<file path="src/rtl/uart_controller_pkg.sv">
// Shared definitions for the UART receiver burst controller.
//   - Command codes recognised in IDLE.
//   - FSM state encoding.
//   - Register-file addresses used for the ALU operands.
package uart_controller_pkg;

    localparam logic [7:0] CMD_WRITE       = 8'hAA;
    localparam logic [7:0] CMD_READ        = 8'hBB;
    localparam logic [7:0] CMD_ALU_OPS     = 8'hCC;
    localparam logic [7:0] CMD_ALU_FUNC    = 8'hDD;
    localparam logic [7:0] CMD_BURST_WRITE = 8'hEE;
    localparam logic [7:0] CMD_BURST_READ  = 8'hFF;

    localparam int ALU_ADDR_A = 0;
    localparam int ALU_ADDR_B = 1;

    typedef enum logic [3:0] {
        S_IDLE,
        S_WR_ADDR,
        S_WR_DATA,
        S_RD_ADDR,
        S_RD_WAIT,
        S_ALU_A,
        S_ALU_B,
        S_ALU_FUNC,
        S_ALU_WAIT,
        S_BW_ADDR,
        S_BW_COUNT,
        S_BW_DATA,
        S_BR_ADDR,
        S_BR_COUNT,
        S_BR_ISSUE,
        S_BR_WAIT
    } state_t;

endpackage

</file>
<file path="src/rtl/uart_frame_timeout.sv">
// Inter-byte timeout counter for the UART frame decoder.
// Ports:
//   clk        - clock
//   reset      - synchronous active-high reset
//   count_en_i - count this cycle (frame in progress and block enabled)
//   clear_i    - restart the count (byte accepted or new state entered)
//   expire_o   - single-cycle pulse on the TIMEOUT_CYCLES-th counted cycle
module uart_frame_timeout #(
    parameter int TIMEOUT_CYCLES = 4096
) (
    input  logic clk,
    input  logic reset,
    input  logic count_en_i,
    input  logic clear_i,
    output logic expire_o
);

    localparam int CW = $clog2(TIMEOUT_CYCLES + 1);

    logic [CW-1:0] cnt_q;

    // A clear in the same cycle suppresses expiry, so an arriving byte wins.
    assign expire_o = count_en_i && !clear_i && (cnt_q == CW'(TIMEOUT_CYCLES - 1));

    always_ff @(posedge clk) begin
        if (reset || clear_i) begin
            cnt_q <= '0;
        end else if (count_en_i) begin
            if (expire_o) begin
                cnt_q <= '0;
            end else begin
                cnt_q <= cnt_q + 1'b1;
            end
        end
    end

endmodule

</file>
<file path="src/rtl/uart_receiver_burst_controller.sv">
// UART receiver command decoder: turns received bytes into register-file
// writes/reads (single and burst, with address wrap) and ALU requests,
// with inter-byte timeout and frame-error reporting.
// Optional macro FRAME_COUNTERS_EN adds frame_count / error_count outputs.
// Ports:
//   clk, reset                        - clock, synchronous active-high reset
//   enable                            - block enable; low freezes FSM and timeout
//   parallel_data_valid_synchronized  - received byte strobe
//   parallel_data_synchronized        - received byte
//   ALU_result_valid                  - ALU finished its operation
//   read_data_valid                   - read data consumed by the TX path
//   ALU_function, ALU_enable, ALU_clk_enable - ALU control
//   address, write_enable, write_data, read_enable - register-file access
//   frame_error                       - pulse on aborted/illegal frame
//   busy                              - frame in progress
//   frame_count, error_count          - (FRAME_COUNTERS_EN) saturating counters
module uart_receiver_burst_controller
    import uart_controller_pkg::*;
#(
    parameter int DATA_WIDTH          = 8,
    parameter int REGISTER_FILE_DEPTH = 16,
    parameter int ALU_FUNCTION_WIDTH  = 4,
    parameter int TIMEOUT_CYCLES      = 4096,
    parameter int MAX_BURST_LENGTH    = 16,
    localparam int AW = $clog2(REGISTER_FILE_DEPTH)
) (
    input  logic                          clk,
    input  logic                          reset,
    input  logic                          enable,
    input  logic                          parallel_data_valid_synchronized,
    input  logic [DATA_WIDTH-1:0]         parallel_data_synchronized,
    input  logic                          ALU_result_valid,
    input  logic                          read_data_valid,
    output logic [ALU_FUNCTION_WIDTH-1:0] ALU_function,
    output logic                          ALU_enable,
    output logic                          ALU_clk_enable,
    output logic [AW-1:0]                 address,
    output logic                          write_enable,
    output logic [DATA_WIDTH-1:0]         write_data,
    output logic                          read_enable,
    output logic                          frame_error,
    output logic                          busy
`ifdef FRAME_COUNTERS_EN
    ,
    output logic [15:0]                   frame_count,
    output logic [15:0]                   error_count
`endif
);

    state_t                        state_q;
    state_t                        state_prev_q;
    logic [AW-1:0]                 addr_q;        // running burst address
    logic [DATA_WIDTH-1:0]         remain_q;      // burst transfers still to do
    logic [ALU_FUNCTION_WIDTH-1:0] alu_fn_q;
    logic                          alu_en_q;
    logic [AW-1:0]                 address_q;
    logic                          write_enable_q;
    logic [DATA_WIDTH-1:0]         write_data_q;
    logic                          read_enable_q;
    logic                          frame_error_q;
    logic                          busy_q;
    logic                          frame_done_q;  // frame finished cleanly

    logic                  accept;
    logic [DATA_WIDTH-1:0] rx_byte;
    logic                  tmo_expire;
    logic                  tmo_clear;

    function automatic logic [AW-1:0] inc_addr(input logic [AW-1:0] a);
        return (a == AW'(REGISTER_FILE_DEPTH - 1)) ? '0 : a + 1'b1;
    endfunction

    function automatic logic count_ok(input logic [DATA_WIDTH-1:0] c);
        return (c != '0) && (int'(c) <= MAX_BURST_LENGTH);
    endfunction

    assign accept  = enable && parallel_data_valid_synchronized;
    assign rx_byte = parallel_data_synchronized;
    // state_prev_q lags state_q by one cycle, so a mismatch marks a state entry.
    assign tmo_clear = accept || (state_q != state_prev_q);

    uart_frame_timeout #(
        .TIMEOUT_CYCLES(TIMEOUT_CYCLES)
    ) u_timeout (
        .clk       (clk),
        .reset     (reset),
        .count_en_i(enable && (state_q != S_IDLE)),
        .clear_i   (tmo_clear),
        .expire_o  (tmo_expire)
    );

    always_ff @(posedge clk) begin
        if (reset) begin
            state_q        <= S_IDLE;
            state_prev_q   <= S_IDLE;
            addr_q         <= '0;
            remain_q       <= '0;
            alu_fn_q       <= '0;
            alu_en_q       <= 1'b0;
            address_q      <= '0;
            write_enable_q <= 1'b0;
            write_data_q   <= '0;
            read_enable_q  <= 1'b0;
            frame_error_q  <= 1'b0;
            busy_q         <= 1'b0;
            frame_done_q   <= 1'b0;
        end else begin
            write_enable_q <= 1'b0;
            read_enable_q  <= 1'b0;
            frame_error_q  <= 1'b0;
            frame_done_q   <= 1'b0;
            state_prev_q   <= state_q;

            if (enable) begin
                if (tmo_expire) begin
                    frame_error_q <= 1'b1;
                    alu_en_q      <= 1'b0;
                    busy_q        <= 1'b0;
                    state_q       <= S_IDLE;
                end else begin
                    unique case (state_q)
                        S_IDLE: if (accept) begin
                            busy_q <= 1'b1;
                            case (rx_byte)
                                CMD_WRITE:       state_q <= S_WR_ADDR;
                                CMD_READ:        state_q <= S_RD_ADDR;
                                CMD_ALU_OPS:     state_q <= S_ALU_A;
                                CMD_ALU_FUNC:    state_q <= S_ALU_FUNC;
                                CMD_BURST_WRITE: state_q <= S_BW_ADDR;
                                CMD_BURST_READ:  state_q <= S_BR_ADDR;
                                default: begin
                                    frame_error_q <= 1'b1;
                                    busy_q        <= 1'b0;
                                end
                            endcase
                        end
                        S_WR_ADDR: if (accept) begin
                            addr_q  <= rx_byte[AW-1:0];
                            state_q <= S_WR_DATA;
                        end
                        S_WR_DATA: if (accept) begin
                            address_q      <= addr_q;
                            write_data_q   <= rx_byte;
                            write_enable_q <= 1'b1;
                            frame_done_q   <= 1'b1;
                            busy_q         <= 1'b0;
                            state_q        <= S_IDLE;
                        end
                        S_RD_ADDR: if (accept) begin
                            address_q     <= rx_byte[AW-1:0];
                            read_enable_q <= 1'b1;
                            state_q       <= S_RD_WAIT;
                        end
                        S_RD_WAIT: if (read_data_valid) begin
                            frame_done_q <= 1'b1;
                            busy_q       <= 1'b0;
                            state_q      <= S_IDLE;
                        end
                        S_ALU_A: if (accept) begin
                            address_q      <= AW'(ALU_ADDR_A);
                            write_data_q   <= rx_byte;
                            write_enable_q <= 1'b1;
                            state_q        <= S_ALU_B;
                        end
                        S_ALU_B: if (accept) begin
                            address_q      <= AW'(ALU_ADDR_B);
                            write_data_q   <= rx_byte;
                            write_enable_q <= 1'b1;
                            state_q        <= S_ALU_FUNC;
                        end
                        S_ALU_FUNC: if (accept) begin
                            alu_fn_q <= rx_byte[ALU_FUNCTION_WIDTH-1:0];
                            alu_en_q <= 1'b1;
                            state_q  <= S_ALU_WAIT;
                        end
                        S_ALU_WAIT: if (ALU_result_valid) begin
                            alu_en_q     <= 1'b0;
                            frame_done_q <= 1'b1;
                            busy_q       <= 1'b0;
                            state_q      <= S_IDLE;
                        end
                        S_BW_ADDR: if (accept) begin
                            addr_q  <= rx_byte[AW-1:0];
                            state_q <= S_BW_COUNT;
                        end
                        S_BW_COUNT: if (accept) begin
                            if (count_ok(rx_byte)) begin
                                remain_q <= rx_byte;
                                state_q  <= S_BW_DATA;
                            end else begin
                                frame_error_q <= 1'b1;
                                busy_q        <= 1'b0;
                                state_q       <= S_IDLE;
                            end
                        end
                        S_BW_DATA: if (accept) begin
                            address_q      <= addr_q;
                            write_data_q   <= rx_byte;
                            write_enable_q <= 1'b1;
                            addr_q         <= inc_addr(addr_q);
                            remain_q       <= remain_q - 1'b1;
                            if (remain_q == DATA_WIDTH'(1)) begin
                                frame_done_q <= 1'b1;
                                busy_q       <= 1'b0;
                                state_q      <= S_IDLE;
                            end
                        end
                        S_BR_ADDR: if (accept) begin
                            addr_q  <= rx_byte[AW-1:0];
                            state_q <= S_BR_COUNT;
                        end
                        S_BR_COUNT: if (accept) begin
                            if (count_ok(rx_byte)) begin
                                remain_q <= rx_byte;
                                state_q  <= S_BR_ISSUE;
                            end else begin
                                frame_error_q <= 1'b1;
                                busy_q        <= 1'b0;
                                state_q       <= S_IDLE;
                            end
                        end
                        // Bytes arriving during the burst-read phase are dropped.
                        S_BR_ISSUE: begin
                            address_q     <= addr_q;
                            read_enable_q <= 1'b1;
                            state_q       <= S_BR_WAIT;
                        end
                        S_BR_WAIT: if (read_data_valid) begin
                            addr_q   <= inc_addr(addr_q);
                            remain_q <= remain_q - 1'b1;
                            if (remain_q == DATA_WIDTH'(1)) begin
                                frame_done_q <= 1'b1;
                                busy_q       <= 1'b0;
                                state_q      <= S_IDLE;
                            end else begin
                                state_q <= S_BR_ISSUE;
                            end
                        end
                        default: begin
                            busy_q  <= 1'b0;
                            state_q <= S_IDLE;
                        end
                    endcase
                end
            end
        end
    end

    assign ALU_function   = alu_fn_q;
    assign ALU_enable     = alu_en_q;
    assign ALU_clk_enable = alu_en_q;
    assign address        = address_q;
    assign write_enable   = write_enable_q;
    assign write_data     = write_data_q;
    assign read_enable    = read_enable_q;
    assign frame_error    = frame_error_q;
    assign busy           = busy_q;

`ifdef FRAME_COUNTERS_EN
    logic [15:0] frame_count_q;
    logic [15:0] error_count_q;

    function automatic logic [15:0] sat_inc(input logic [15:0] v);
        return (v == 16'hFFFF) ? v : v + 16'd1;
    endfunction

    always_ff @(posedge clk) begin
        if (reset) begin
            frame_count_q <= '0;
            error_count_q <= '0;
        end else begin
            if (frame_done_q) frame_count_q <= sat_inc(frame_count_q);
            if (frame_error_q) error_count_q <= sat_inc(error_count_q);
        end
    end

    assign frame_count = frame_count_q;
    assign error_count = error_count_q;
`else
    logic unused_frame_done;
    assign unused_frame_done = frame_done_q;
`endif

endmodule

</file>
<file path="config.mk">
export PLATFORM = asap7
export DESIGN_NAME = uart_receiver_burst_controller
export DESIGN_NICKNAME = d
export VERILOG_FILES = /design/src/rtl/uart_controller_pkg.sv /design/src/rtl/uart_frame_timeout.sv /design/src/rtl/uart_receiver_burst_controller.sv
export SDC_FILE = /design/constraint.sdc
export NUM_CORES = 1
export LEC_CHECK = 0
export BUFFER_PORTS_ARGS = -buffer_cell BUFx4_ASAP7_75t_R
export CORE_UTILIZATION = 52
export CORNER = BC
export DETAILED_ROUTE_END_ITERATION = 8
export PLACE_DENSITY = 0.73
export SLEW_MARGIN = 0
export SYNTH_ARGS = -nofsm -noshare
export SYNTH_HDL_FRONTEND = slang
export SYNTH_SLANG_ARGS = --single-unit
</file>
<file path="constraint.sdc">
# times in ps, capacitances in fF
create_clock -name clk -period 580 [get_ports clk]
set_input_delay 145 -clock clk [delete_from_list [all_inputs] [get_ports clk]]
set_output_delay 145 -clock clk [all_outputs]
set_load 1 [all_outputs]
</file>
; ---- Word-level counts from Yosys, hierarchy flattened
; Index checks and enable logic that the tools add are counted.
[word_totals]
register_bits = 54
word_cells = 164
[op_classes]
add_sub_neg = 3
n_lt_le_gt_ge = 1
n_eq_ne = 53
mux = 59
bitwise = 3
n_reduce_logical = 32
[ops]
columns = cell, n
row1 = $mux 4, 26
row2 = $pmux 4 s16, 1
row3 = $ne 3x3->1 const B, 17
row4 = $eq 8x8->1 const B, 6
row5 = $eq 4x4->1 const B, 9
row6 = $mux 8, 4
row7 = $pmux 4 s6, 1
row8 = $pmux 8 s3, 1
row9 = $pmux 4 s5, 1
row10 = $mux 1, 19
row11 = $reduce_and 18->1, 1
row12 = $eq 4x3->1 const B, 4
row13 = $reduce_bool 8->1, 2
row14 = $reduce_and 7->1, 2
row15 = $add 13x1->13 const B, 1
row16 = $eq 13x12->1 const B, 1
row17 = $mux 13, 1
row18 = $pmux 4 s3, 1
row19 = $reduce_and 4->1, 3
row20 = $ne 2x2->1 const B, 5
row21 = $reduce_and 10->1, 1
row22 = $reduce_bool 3->1, 3
row23 = $eq 4x2->1 const B, 2
row24 = $eq 8x1->1 const B, 1
row25 = other kinds (22), 38

; ---- Logic depth before layout (Yosys ltp)
; Gate-level depths: netlist (run 1).
[logic_depth]
ltp_word = 7
depth_mapped = 10

; ---- Cells and area by module
; From an unflattened synthesis (run 1), not the netlist that was laid out.
[hier_totals]
hier_cells = 428
hier_area_um2 = 51.526
[modules_own_cells]
columns = module, n_inst, cells_each, area_each_um2, seq_area_each_um2
row1 = uart_receiver_burst_controller, 1, 353, 41.538, 11.956
row2 = uart_frame_timeout, 1, 75, 9.987, 3.791

; ---- Worst setup path before layout (run 1)
; No wires, ideal clock.
[synth_path]
path_type = input to register
start = input port enable
end = register u_timeout.cnt_q[10]
setup_time_ps = 15.0
t_arrival_ps = 353.5
required_time_ps = 565.0
slack_ps = 211.5
cell_stages = 8
n_path_buf = 1
cell_sequence = BUFx4f > INVx2 > OR5x1 > OR4x1 > OR4x1 > OR2x2 > XOR2x2 > AND2x2
[synth_via]
elab_chain_len = 6
elab_cells_between_ends = 8
[synth_rtl]
columns = element, line
row1 = from (decl), uart_receiver_burst_controller.sv:29  ; input logic enable,
row2 = $logic_and 1x1->1, uart_receiver_burst_controller.sv:77  ; assign accept = enable && parallel_data_valid_synchronized;
row3 = $logic_or 1x1->1, uart_receiver_burst_controller.sv:80  ; assign tmo_clear = accept || (state_q != state_prev_q);
row4 = $logic_not 1->1, uart_frame_timeout.sv:23  ; assign expire_o = count_en_i && !clear_i && (cnt_q == CW'(TIMEOUT_CYCLES - 1));
row5 = $logic_and 1x1->1 (2 in series), uart_frame_timeout.sv:23
row6 = $mux 13, uart_frame_timeout.sv:29  ; if (expire_o) begin
row7 = to (signal assigned), uart_frame_timeout.sv:32  ; cnt_q <= cnt_q + 1'b1;
row8 = to (decl), uart_frame_timeout.sv:20  ; logic [CW-1:0] cnt_q;
; Parallel ways exist; a longest one is shown, timed or not.
; A chain may end at the register's enable or synchronous reset.

; ---- Worst setup path in the final report (run 1)
[layout_path]
start = register state_q[1]
end = register remain_q[3]
[layout_via]
elab_chain_len = 7
elab_cells_between_ends = 20
[layout_rtl]
columns = element, line
row1 = from (decl), uart_receiver_burst_controller.sv:50  ; state_t state_q;
row2 = from (signal assigned), uart_receiver_burst_controller.sv:94  ; state_q <= S_IDLE;
row3 = from (signal assigned), uart_receiver_burst_controller.sv:119  ; state_q <= S_IDLE;
row4 = from (signal assigned), uart_receiver_burst_controller.sv:125  ; CMD_WRITE: state_q <= S_WR_ADDR;
row5 = $ne 4x4->1, uart_receiver_burst_controller.sv:80
row6 = $logic_or 1x1->1, uart_receiver_burst_controller.sv:80
row7 = $logic_not 1->1, uart_frame_timeout.sv:23
row8 = $logic_and 1x1->1 (2 in series), uart_frame_timeout.sv:23
row9 = $not 1->1 (no source line), n/a
row10 = $reduce_and 7->1 (no source line), n/a
row11 = to (signal assigned), uart_receiver_burst_controller.sv:188  ; remain_q <= rx_byte;
row12 = to (signal assigned), uart_receiver_burst_controller.sv:201  ; remain_q <= remain_q - 1'b1;
row13 = to (signal assigned), uart_receiver_burst_controller.sv:214  ; remain_q <= rx_byte;
row14 = to (decl), uart_receiver_burst_controller.sv:53  ; logic [DATA_WIDTH-1:0] remain_q;
; Parallel ways exist; a longest one is shown, timed or not.

==> metrics list, run 1 <==
- The most critical setup path has its endpoint at remain_q[3]$_SDFFE_PP0P_.
- Cts-stage hold buffer count: 0
* Syn-to-layout area delta: 8.84%
- Synthesis produced a netlist whose cell count is 414.
- Tot Pwr: 0.262 mW
- In the routed design, unresolved DRC markers number 0.
- The final count of pins violating max slew was 0.
- The library cell used most frequently in the layout, excluding fill and tap cells, is DFFHQNx1_ASAP7_75t_R.
- Synthesis produced a netlist with a net count of 428.
* WL final: 989 um
- Setup Slack @ Placement: 191 ps
* Terminus of the critical flop-to-flop path: remain_q[3]$_SDFFE_PP0P_
- Worst hold-check path type: reg -> reg
* Shortest clock period the worst path allows after layout: 381 ps
- Areal power density over the cells: 4840 mW/mm^2
* R2r startpoint: state_q[1]$_SDFFE_PP0P_
- Startpoint Class: flop
- For this configuration, the core starts out at a cell density of 0.543.
* M3 layer wire length in the routed design: 468 um
- Number of unique standard cell types used by synthesis: 34
* Worst setup path start: state_q[1]$_SDFFE_PP0P_
- Measured against its own limit, the worst slew margin works out to 0.522.
- After synthesis, the mean cell area works out to 0.120 um^2.
- Across the run, the number of max-cap violations was 0.
- Buffers inserted during clock tree synthesis total 5.
- The floorplan step set the die width to 11.8 um.
- Counting instances, the worst hold path has a depth of 2.
* Worst Max-Slew Pin Slew: 153 ps
- Antenna Diode Count: 0
- DRT Pass-1 Iters: 4
- Clock slew at the register clock pins of the worst setup and hold paths: 36 ps
- Wire segments on M4 add up to 103 um in the final route.
- Root buffer cell: BUFx2_ASAP7_75t_R
- Across all setup checks in the final design, the least slack found is 199 ps.
* Crit path cell chain: INVx1, OR4x1, NAND2x1, AO22x1, NOR2x2, AO21x1, AOI21x1
- First-pass GRT wire length: 1570 um
- The hold violation total from the final report came to 0.
- TritonCTS built the clock tree.
- Avg WL per Cell: 1.99 um
* Via count of the first global-routing pass: 3379
* Stage delay of the slowest cell on the critical path: 104 ps
- Run status: finished, final reports clean
- At the later pin of the worst-skew pair, clock insertion delay measures 45 ps.
- M2 routed wirelength after detailed routing: 393 um
* I/O pin cnt: 36
- In the global route stage, overall resource usage came out at 0.0859.
- The worst setup path is captured at a flop.
* Clock sink total: 54
* Die outline height: 11.8 um
- After legalization and detailed placement, the total HPWL measured 706 um.
- The detailed router placed 3865 vias in this run.
* Highest fanout seen on the critical path: 25
- After clock tree synthesis, the repair step resized 0 gates.
- The count of nets left with antenna violations once routing finished came out at 0.
- At the end of routability-driven placement, the weighted congestion stood at 0.569.
* Flop and latch count out of synthesis: 54
* Data arrival at the endpoint of the critical path: 414 ps
* RSZ-0062 raised after global routing: false
- Core Box Area: 91.9 um^2
- The number of cells on the worst reg-to-reg path is 7.
- For this run the aggregate overflow at the end of global routing stands at 0.
- Pin count of the biggest net entering global routing: 30
- The worst register-to-register path has a setup slack of 199 ps.
- Summing all multi-input logic gate instances after layout gives 30.0 um^2.
* Setup TNS Final: 0 ps
- The share of the Yosys chip area taken by registers is 0.316.
* Endpoint required time on the critical path: 612 ps
- Post-CTS Setup Bufs: 0
- Worst supply voltage drop on vdd: 0.00133 V
- Leading cell types in the layout, fill and taps excluded: DFFHQNx1_ASAP7_75t_R (54), AO21x1_ASAP7_75t_R (41), INVx1_ASAP7_75t_R (36), BUFx4_ASAP7_75t_R (35), NAND2x1_ASAP7_75t_R (33)
- Deepest level of the CTS H-tree: 2
- On the critical path, the stage with the largest delay is an instance of DFFHQNx1_ASAP7_75t_R.
* Maximum buffer depth of the clock tree: 2
* Maximum frequency from static timing analysis: 2620 MHz
* Port-buffer cells: 35
- Drt first-iter violations: 169
- Counting the fill cells in the layout gives 501.
- Average vias per placed instance: 7.79
- Final net count: 440
- Total die area: 139 um^2
- The cell area that synthesis handed to floorplanning was 49.8 um^2.
* Leakage power: 37.0 nW
- Across the routed clock network, the largest skew measured is 4.63 ps.
- Predominant post-synthesis flop cell: DFFHQNx1_ASAP7_75t_R
* Core Rows: 35
- Post-route clock period utilization: 0.657
- Sequential cell area in the final layout: 15.7 um^2
- Class of the most critical setup path: reg -> reg
* Setup-failing EPs final: 0
* Share of post-route cells with drive strength above 1: 0.286
- For this run, the number of Yosys warnings is 1.
- For this run, asynchronously set or reset flops after synthesis account for 0.
-- flip-flops by register name, summed over array words and instances, names as in the netlist --
signal and flops:
ALU_clk_enable 1, frame_error 1, address 4, addr_q 4, read_enable 1, remain_q 8, u_timeout.cnt_q 13, state_q 4
state_prev_q 4, busy 1, ALU_function 4, write_data 8, write_enable 1
-- synthesized netlist by cell type (7+ instances only) --
cell type | count | area share
OA21x2_ASAP7_75t_R | 14 | 0.029
XOR2x2_ASAP7_75t_R | 7 | 0.023
OA211x2_ASAP7_75t_R | 23 | 0.054
AO21x1_ASAP7_75t_R | 41 | 0.072
OR2x2_ASAP7_75t_R | 7 | 0.012
INVx1_ASAP7_75t_R | 36 | 0.032
OR3x1_ASAP7_75t_R | 11 | 0.019
OAI21x1_ASAP7_75t_R | 15 | 0.035
AND2x2_ASAP7_75t_R | 20 | 0.035
DFFHQNx1_ASAP7_75t_R | 54 | 0.32
AO32x1_ASAP7_75t_R | 9 | 0.021
AOI21x1_ASAP7_75t_R | 9 | 0.021
NAND2x1_ASAP7_75t_R | 33 | 0.058
AND3x1_ASAP7_75t_R | 30 | 0.053
BUFx2_ASAP7_75t_R | 26 | 0.038
NOR2x1_ASAP7_75t_R | 20 | 0.035
AND4x1_ASAP7_75t_R | 11 | 0.023
OR4x1_ASAP7_75t_R | 14 | 0.029
-- metal layers --
layer / track usage / share of wire / up-vias
M1: - / - / 1504
M2: 0.214 / 0.40 / 2056
M3: 0.166 / 0.47 / 268
M4: 0.0195 / 0.10 / 37
M5: 0.0184 / 0.024 / 0
M6: 0 / 0 / 0
M7: 0 / 0 / -
-- critical path, delay by kind of cell (launching register included) --
kind	cells	cell delay [ps]
compound gates	3	68
buf+inv	1	55
flops	1	104
simple gates	3	134
-- power breakdown --
part,switching [mW],internal (mW),leakage (nW)
combinational,0.0111,0.00670,27.0
clock,0.0466,0.0580,1.13
sequential,0.000150,0.140,8.91
total,0.0579,0.204,37.0
-- cells by family (layout without fill, tap and decap cells) --
family	count (synthesis)	in the layout	synth area share
and+or+nand+nor	158	158	0.294
AOI/OAI and AO/OA	125	125	0.276
buffers and inverters	67	79	0.0819
DFF	54	54	0.316
xor gates and xnor gates	10	10	0.0322
-- worst min path at each step --
stage / from / endpoint / slack [ps]
2_1_floorplan: u_timeout.cnt_q[12]$_SDFFE_PP0P_ / u_timeout.cnt_q[12]$_SDFFE_PP0P_ / 42
3_5_place_dp: u_timeout.cnt_q[12]$_SDFFE_PP0P_ / u_timeout.cnt_q[12]$_SDFFE_PP0P_ / 44
3_3_place_gp: u_timeout.cnt_q[12]$_SDFFE_PP0P_ / u_timeout.cnt_q[12]$_SDFFE_PP0P_ / 44
5_1_grt: u_timeout.cnt_q[12]$_SDFFE_PP0P_ / u_timeout.cnt_q[12]$_SDFFE_PP0P_ / 48
6_report: u_timeout.cnt_q[12]$_SDFFE_PP0P_ / u_timeout.cnt_q[12]$_SDFFE_PP0P_ / 45
4_1_cts: u_timeout.cnt_q[12]$_SDFFE_PP0P_ / u_timeout.cnt_q[12]$_SDFFE_PP0P_ / 45
-- cell type report --
type | count | share of cell area
multi-input cells | 293 | 0.553
flip-flops and latches | 54 | 0.290
repair buffers | 35 | 0.0659
well taps | 70 | 0.0376
inverters | 37 | 0.0301
clock buffers | 7 | 0.0228
-- metrics by stage --
stage / std cells / hold slack, ps / utilization / instance area [um^2]
finish: 496 / 45.2 / 0.590 / 54.2
CTS: 496 / 44.9 / 0.590 / 54.2
floorplan: 414 / 42.0 / - / 49.8
global placement: 489 / 43.5 / 0.577 / 53.0
detailed placement: 489 / 43.5 / 0.577 / 53.0
global route: 496 / 47.6 / 0.590 / 54.2
Power figures use the tool's default switching activity.
==> run 2: changes to the inputs <==
- PLACE_DENSITY: 0.73 -> 0.76
- clock period: 580 -> 330 ps (I/O delays scaled with it)
==> run 2 against run 1 <==
Net effect:
- critical path depth unchanged
- clock-buffer cell count unchanged
- sequential cell count unchanged
- cell count up 3.6%
- first-iteration DRC count down 49%
- worst setup slack worse by 160 ps
- critical path type unchanged
- critical endpoint unchanged
- highest routed layer unchanged
==> metrics list, run 2 (synthesis results as in run 1) <==
- The final worst-path cycle share was 0.871 (+0.214).
* Setup Slack @ Placement: 20.4 ps (-171 ps)
- The proportion of total power due to net switching came to 0.239 (+0.0187).
* Crit path cell chain: AND4x2, OR5x1, OR5x2, NAND2x1, NOR2x2, AO21x1, AOI21x1
* GRT Total Usage: 0.0888 (+0.00294)
* Average vias per placed instance: 7.52 (-3.5%)
* Grt total ovfl: 0 (unchanged)
- Total half-perimeter wirelength after legalization and detailed placement: 724 um (+2.5%)
* Final Worst Setup Slack: 42.6 ps (-156 ps)
- Setup TNS Final: 0 ps (unchanged)
- The hold buffer count at CTS came to 0 (unchanged).
- Syn-to-layout area delta: 11.2%
- Die X-Extent: 11.8 um (unchanged)
- The net switching component of the power is 0.103 mW (+77%).
- Setup-failing EPs final: 0 (unchanged)
* Source-to-sink clock delay at the later pin of the worst-skew pair: 45 ps (about the same)
- RSZ-0062 raised after global routing: false
* Number of flip-flops under the largest register name: 13 (unchanged)
* Total vias in the final route: 3866 (+0.026%)
* First-pass GRT wire length: 1630 um (+4.2%)
- Combinational power share: 0.078 (+0.010)
* WL final: 992 um (+0.30%)
* Clk network pwr share: 0.349 (-0.050)
- The layout net count came to 457 (+3.9%).
- The starting density of the core is 0.543 (unchanged).
- Family of cells with the greatest summed delay on the critical path: simple AND/OR/NAND/NOR gates
- Max capacitance violation total: 0 (unchanged)
- Internal power: 0.326 mW (+59%)
* Endpoint required time on the critical path: 363 ps (-250 ps)
- The first-pass iteration count of the detailed router is 4 (unchanged).
* Pin count of the biggest net entering global routing: 30 (unchanged)
- CTS resizes: 0 (unchanged)
- Run status: finished, final reports clean
- Final GP Congestion: 0.585 (+2.9%)
- Maximum frequency from static timing analysis: 3480 MHz (+33%)
- Share of post-route cells with drive strength above 1: 0.315 (+0.0289)
- The number of clock sinks was 54 (unchanged).
- STA classifies the critical path startpoint as a flop.
- Areal power density over the cells: 7730 mW/mm^2 (+60%)
* Post-CTS Setup Bufs: 0 (unchanged)
* CTS tree: built
- Antenna viol nets, final: 0 (unchanged)
- Core Rows: 35 (unchanged)
* Register with the highest flop count: u_timeout.cnt_q
- Worst path slowest cell: DFFHQNx1_ASAP7_75t_R
- Nature of the critical path endpoint: flop
- The number of global-route vias before repair is 3479 (+3.0%).
- Root buffer cell: BUFx2_ASAP7_75t_R
* Remaining DRCs: 0 (unchanged)
- The die span in y came to 11.8 um (unchanged).
- Port-buffer cells: 35 (unchanged)
- Class of the most critical setup path: reg -> reg
- I/O pin cnt: 36 (unchanged)
* Post-route clock skew: 5.13 ps (+0.495 ps)
- The number of buffer and inverter stages on the critical path is 0 (-1).
- Deepest level of the CTS H-tree: 2 (unchanged)
- Stage delay of the slowest cell on the critical path: 61 ps (-44 ps)
* Share of power burned in registers: 0.574 (+0.041)
- Leading cell types in the layout, fill and taps excluded: DFFHQNx1_ASAP7_75t_R (54), AO21x1_ASAP7_75t_R (41), INVx1_ASAP7_75t_R (36), BUFx4_ASAP7_75t_R (35), NAND2x1_ASAP7_75t_R (33)
- The clock period minus final worst setup slack is 287 ps (-93.8 ps).
- The slew at the pin with the worst max-slew slack came to 135 ps (-17.9 ps).
* Antenna Diode Count: 0 (unchanged)
- Most common library cell in the layout ignoring fill and taps: DFFHQNx1_ASAP7_75t_R
* Final number of hold-violating endpoints: 0 (unchanged)
* Total die area: 139 um^2 (unchanged)
* Leakage power: 38.7 nW (+4.5%)
- The final count of pins violating max slew is 0 (unchanged).
- The maximum clock insertion buffer count came to 2 (unchanged).
* Data arrival at the endpoint of the critical path: 320 ps (-93 ps)
- In this run the worst hold path is classified as reg -> reg.
* Worst supply voltage drop on vdd: 0.00364 V (+170%)
* Drt first-iter violations: 87 (-49%)
- Highest fanout seen on the critical path: 14 (-44%)
- The routed wire length per instance came to 1.93 um (-3.2%).
- Number of clock buffers inserted by TritonCTS: 5 (unchanged)
- The slack of the worst reg-to-reg path is 43 ps (-156 ps).
* Clock slew at the register clock pins of the worst setup and hold paths: 38 ps (+2 ps)
- The placeable core region came to 91.9 um^2 (unchanged).
* Tightest slew margin relative to the limit: 0.578 (+0.0559)
-- run 2: changes by cell type in the layout (fill, tap and decap cells not counted), sizes merged --
cell  before  now
INV       37   38
BUF       42   59
-- run 2: worst register-to-register path, delay by kind of cell, from the launching register on --
family	cells	stage delay, ps
AO/OA/AOI/OAI	2	39
flip-flops	1	61
AND/OR/NAND/NOR	5	177
-- run 2: power by group through the flow --
| stage | Clock (mW) | Combinational [mW] | Sequential, mW |
|---|---|---|---|
| floorplan | 0 | 0.0233 | 0.255 |
| global placement | 0 | 0.0329 | 0.255 |
| detailed placement | 0 | 0.0331 | 0.255 |
| CTS | 0.150 | 0.0332 | 0.246 |
| global route | 0.156 | 0.0346 | 0.246 |
| finish | 0.149 | 0.0333 | 0.246 |
-- run 2: area by class of cell --
| type | count | area (um^2) |
|---|---|---|
| clock buffer | 7 | 0.875 |
| clock inverter | 1 | 0.0729 |
| fill | 531 | 36.4 |
| inverter | 37 | 1.63 |
| multi-input combinational | 293 | 30.0 |
| sequential | 54 | 15.7 |
| tap | 70 | 2.04 |
| timing repair buffer | 52 | 5.06 |
-- run 2: per-stage QoR --
stage	hold WS [ps]	power, mW	util	area, um^2	cells
3_5_place_dp	44.7	0.288	0.593	54.5	506
6_report	44.6	0.429	0.603	55.4	514
5_1_grt	46.8	0.437	0.603	55.4	514
4_1_cts	46.5	0.429	0.603	55.4	514
2_1_floorplan	42.0	0.279	-	49.8	414
3_3_place_gp	43.3	0.288	0.593	54.5	506
-- run 2: per-layer routing --
layer,GRT usage,vias to the layer above,wire length [um]
M2,0.222,2055,402
M6,0,0,0
M7,0,-,0
M1,-,1539,-
M5,0.0250,0,26
M3,0.168,245,469
M4,0.0189,27,94
-- run 2: path summary, 6_finish.rpt --
| check | start | end | cells past startpoint |
|---|---|---|---|
| min reg2reg | state_q[3]$_SDFFE_PP0P_ | state_prev_q[3]$_SDFF_PP0_ | 1 |
| max reg2reg | state_q[0]$_SDFFE_PP0P_ | remain_q[3]$_SDFFE_PP0P_ | 7 |
| min | state_q[3]$_SDFFE_PP0P_ | state_prev_q[3]$_SDFF_PP0_ | 1 |
| max | state_q[0]$_SDFFE_PP0P_ | remain_q[3]$_SDFFE_PP0P_ | 7 |
==> run 3: changes to the inputs <==
- ABC_AREA: default -> 1
- PLACE_DENSITY: 0.76 -> 0.75
==> run 3 against run 2 <==
Net effect:
- final area is 8.3% higher
- largest power group unchanged
- cell count grew 13%
- non-clock buffer count down 14
- sequential share of layout area shrank 2.2 points
- global-route usage shrank 0.67 points
- hold slack got worse by 6.7 ps
- clock-buffer cell count fell by 2
- total power decreased by 8.6%
==> metrics list, run 3 <==
- Run status: finished, final reports clean
* Most numerous cell in the Yosys netlist: INVx1_ASAP7_75t_R
- Die outline height: 12.3 um (+4.2%)
- Starting utilization of the core area: 0.539 (-0.00357)
- The number of violations reported at the end of detailed-routing iteration 0 is 60 (-31%).
* Synth area leader: DFFHQNx1_ASAP7_75t_R
* Register with the highest flop count: u_timeout.cnt_q
- The HPWL after detailed placement is 762 um (+5.3%).
- Fraction of registers with async set or reset after synthesis: 0 (unchanged)
- The flip-flop and latch count after synthesis came to 54 (unchanged).
* Number of instances in the synthesized netlist: 479 (+16%)
- Post-synthesis instance area: 55.0 um^2 (+10%)
- The critical path data arrival time is 319 ps (-2 ps).
- The count of maximum capacitance violations was 0 (unchanged).
- Clock tree synthesis selected as its root buffer the cell BUFx2_ASAP7_75t_R.
- The largest net degree at the start of global routing came to 22 (-27%).
- Maximum buffer depth of the clock tree: 2 (unchanged)
- The final count of pins violating max slew was 0 (unchanged).
* Nature of the critical path endpoint: flop
- Startpoint Class: flop
- The sum of negative setup slack is 0 ps (unchanged).
- The hold violation total from the final report is 0 (unchanged).
- In the synthesized netlist the dominant register cell turns out to be DFFHQNx1_ASAP7_75t_R.
* Largest cells by area after synthesis: DFFHQNx1_ASAP7_75t_R (29%), NAND2x1_ASAP7_75t_R (9.9%), NOR2x1_ASAP7_75t_R (7.3%)
- Antenna viol nets, final: 0 (unchanged)
* Leakage power: 39.6 nW (+2.3%)
- I/O pin cnt: 36 (unchanged)
- The count of endpoints failing setup in the final report came to 0 (unchanged).
- The count of instances resized after the clock tree is built is 0 (unchanged).
* GRT Total Usage: 0.0821 (-0.00670)
- The power density relative to cell area came to 6520 mW/mm^2 (-16%).
- Clock slew at the register clock pins of the worst setup and hold paths: 37 ps (-2 ps)
* Total die area: 151 um^2 (+8.5%)
- The remaining global-route overflow came to 0 (unchanged).
* Core Box Area: 102 um^2 (+11%)
- The min-delay analysis places its worst path in the category reg -> reg.
- The worst ir drop on vdd came to 0.00335 V (-8.0%).
- Syn-to-layout area delta: 9.29%
- Clock sink total: 54 (unchanged)
* Worst Max-Slew Pin Slew: 105 ps (-30.3 ps)
* Beginning of the worst hold path: address[2]$_SDFFE_PP0P_
- First-pass GRT wire length: 1620 um (-0.80%)
- Post-route clock skew: 4.75 ps (-0.379 ps)
* Number of clock buffers inserted by TritonCTS: 5 (unchanged)
- Cts-stage hold buffer count: 0 (unchanged)
- Shortest clock period the worst path allows after layout: 285 ps (-2.66 ps)
- Post-route clock period utilization: 0.863 (-0.00807)
- The layout net count was 522 (+14%).
- Highest fanout seen on the critical path: 13 (-1)
- Maximum frequency from static timing analysis: 3510 MHz (+0.94%)
- Endpoint required time on the critical path: 364 ps (about the same)
- Yosys warnings: 1 (unchanged)
* Port-buffer cells: 35 (unchanged)
- CTS tree: built
* Deepest level of the CTS H-tree: 2 (unchanged)
- The top-area cell type share of the netlist area is 0.287 (-0.0294).
* Total vias in the final route: 3729 (-3.5%)
- Avg WL per Cell: 1.64 um (-15%)
- The count of inserted antenna diode cells was 0 (unchanged).
* Most common library cell in the layout ignoring fill and taps: INVx1_ASAP7_75t_R
- Register area share after synthesis: 0.287 (-0.0294)
- Reg2reg setup slack: 45 ps (+3 ps)
- Setup repair after global routing left no endpoint under its margin.
* Via count of the first global-routing pass: 3561 (+2.4%)
* Syn_nets: 493 (+15%)
* Final GP Congestion: 0.626 (+6.9%)
* Worst setup path start: state_q[2]$_SDFFE_PP0P_
* Average footprint of a synthesized cell: 0.115 um^2 (-4.7%)
- The final routed wirelength across all metal layers came to 954 um (-3.8%).
- Tot Pwr: 0.392 mW (-8.6%)
* Post-CTS Setup Bufs: 0 (unchanged)
* Source-to-sink clock delay at the later pin of the worst-skew pair: 46 ps (about the same)
- Number of unique standard cell types used by synthesis: 33 (-2.9%)
* Share of post-route cells with drive strength above 1: 0.256 (-0.0594)
- The count of unresolved DRC violations after routing is 0 (unchanged).
* Core Rows: 37 (+5.7%)
* DRT Pass-1 Iters: 3 (-1)
- In the synthesized netlist, the cells that appear most often are INVx1_ASAP7_75t_R (83), NAND2x1_ASAP7_75t_R (62), DFFHQNx1_ASAP7_75t_R (54).
- Average vias per placed instance: 6.41 (-15%)
- Class of the most critical setup path: reg -> reg
- The width of the chip came to 12.3 um (+4.2%).
- The worst max-slew margin expressed relative to the limit was 0.672 (+0.0948).
- The flip-flop count of the largest register after layout is 13 (unchanged).
* R2r startpoint: state_q[2]$_SDFFE_PP0P_
* Leading cell types in the layout, fill and taps excluded: INVx1_ASAP7_75t_R (83), NAND2x1_ASAP7_75t_R (62), DFFHQNx1_ASAP7_75t_R (54), NOR2x1_ASAP7_75t_R (46), BUFx4_ASAP7_75t_R (35)
run 3: cell families after synthesis:
| logic type | count (synthesis) | synth area share |
|---|---|---|
| AOI/OAI and AO/OA | 122 | 0.244 |
| DFF | 54 | 0.287 |
| xor gates and xnor gates | 9 | 0.0263 |
| buffers and inverters | 107 | 0.102 |
| and+or+nand+nor | 187 | 0.341 |
run 3: routing by layer:
| layer | wire length, um | GRT usage | vias up |
|---|---|---|---|
| M2 | 393 | 0.194 | 1967 |
| M7 | 0 | 0 | - |
| M5 | 28 | 0.0258 | 0 |
| M6 | 0 | 0 | 0 |
| M3 | 442 | 0.155 | 163 |
| M1 | - | - | 1575 |
| M4 | 90 | 0.0282 | 24 |
run 3: critical path: stages (launching register included):
cell,delay [ps]
DFFHQNx1_ASAP7_75t_R,65
INVx2_ASAP7_75t_R,27
NOR2x2_ASAP7_75t_R,17
AND2x2_ASAP7_75t_R,26
NOR2x2_ASAP7_75t_R,26
INVx3_ASAP7_75t_R,16
NAND2x1_ASAP7_75t_R,16
INVx1_ASAP7_75t_R,7
AO21x1_ASAP7_75t_R,22
NOR2x2_ASAP7_75t_R,24
NAND2x1_ASAP7_75t_R,12
AOI21x1_ASAP7_75t_R,9
run 3: area by class of cell:
cell class | count | area [um^2]
flip-flops and latches | 54 | 15.7
clock inverters | 2 | 0.175
well taps | 74 | 2.16
inverters | 91 | 4.18
fillers | 587 | 41.9
multi-input cells | 318 | 33.6
repair buffers | 38 | 3.83
clock buffers | 5 | 0.365
run 3: where the power goes:
| part | switching [mW] | internal (mW) |
|---|---|---|
| logic | 0.0241 | 0.0128 |
| registers | 0.000140 | 0.246 |
| clock network | 0.0836 | 0.0256 |
run 3: path summary, 6_finish.rpt:
check                                   to  cells after the start
setup / recovery  remain_q[1]$_SDFFE_PP0P_                     11
hold / removal     address[2]$_SDFFE_PP0P_                      1
setup reg to reg  remain_q[1]$_SDFFE_PP0P_                     11
hold reg to reg    address[2]$_SDFFE_PP0P_                      1
run 3: metrics by stage:
step / hold slack (ps) / instance area (um^2) / worst slack (ps) / cells / util
after floorplan: 35.2 / 55.0 / 59.9 / 479 / -
after global placement: 36.4 / 59.5 / 44.8 / 575 / 0.584
after detailed placement: 36.5 / 59.5 / 39.9 / 575 / 0.584
after CTS: 38.0 / 60.1 / 47.0 / 582 / 0.589
after global routing: 39.1 / 60.1 / 32.5 / 582 / 0.589
final: 37.9 / 60.1 / 45.3 / 582 / 0.589
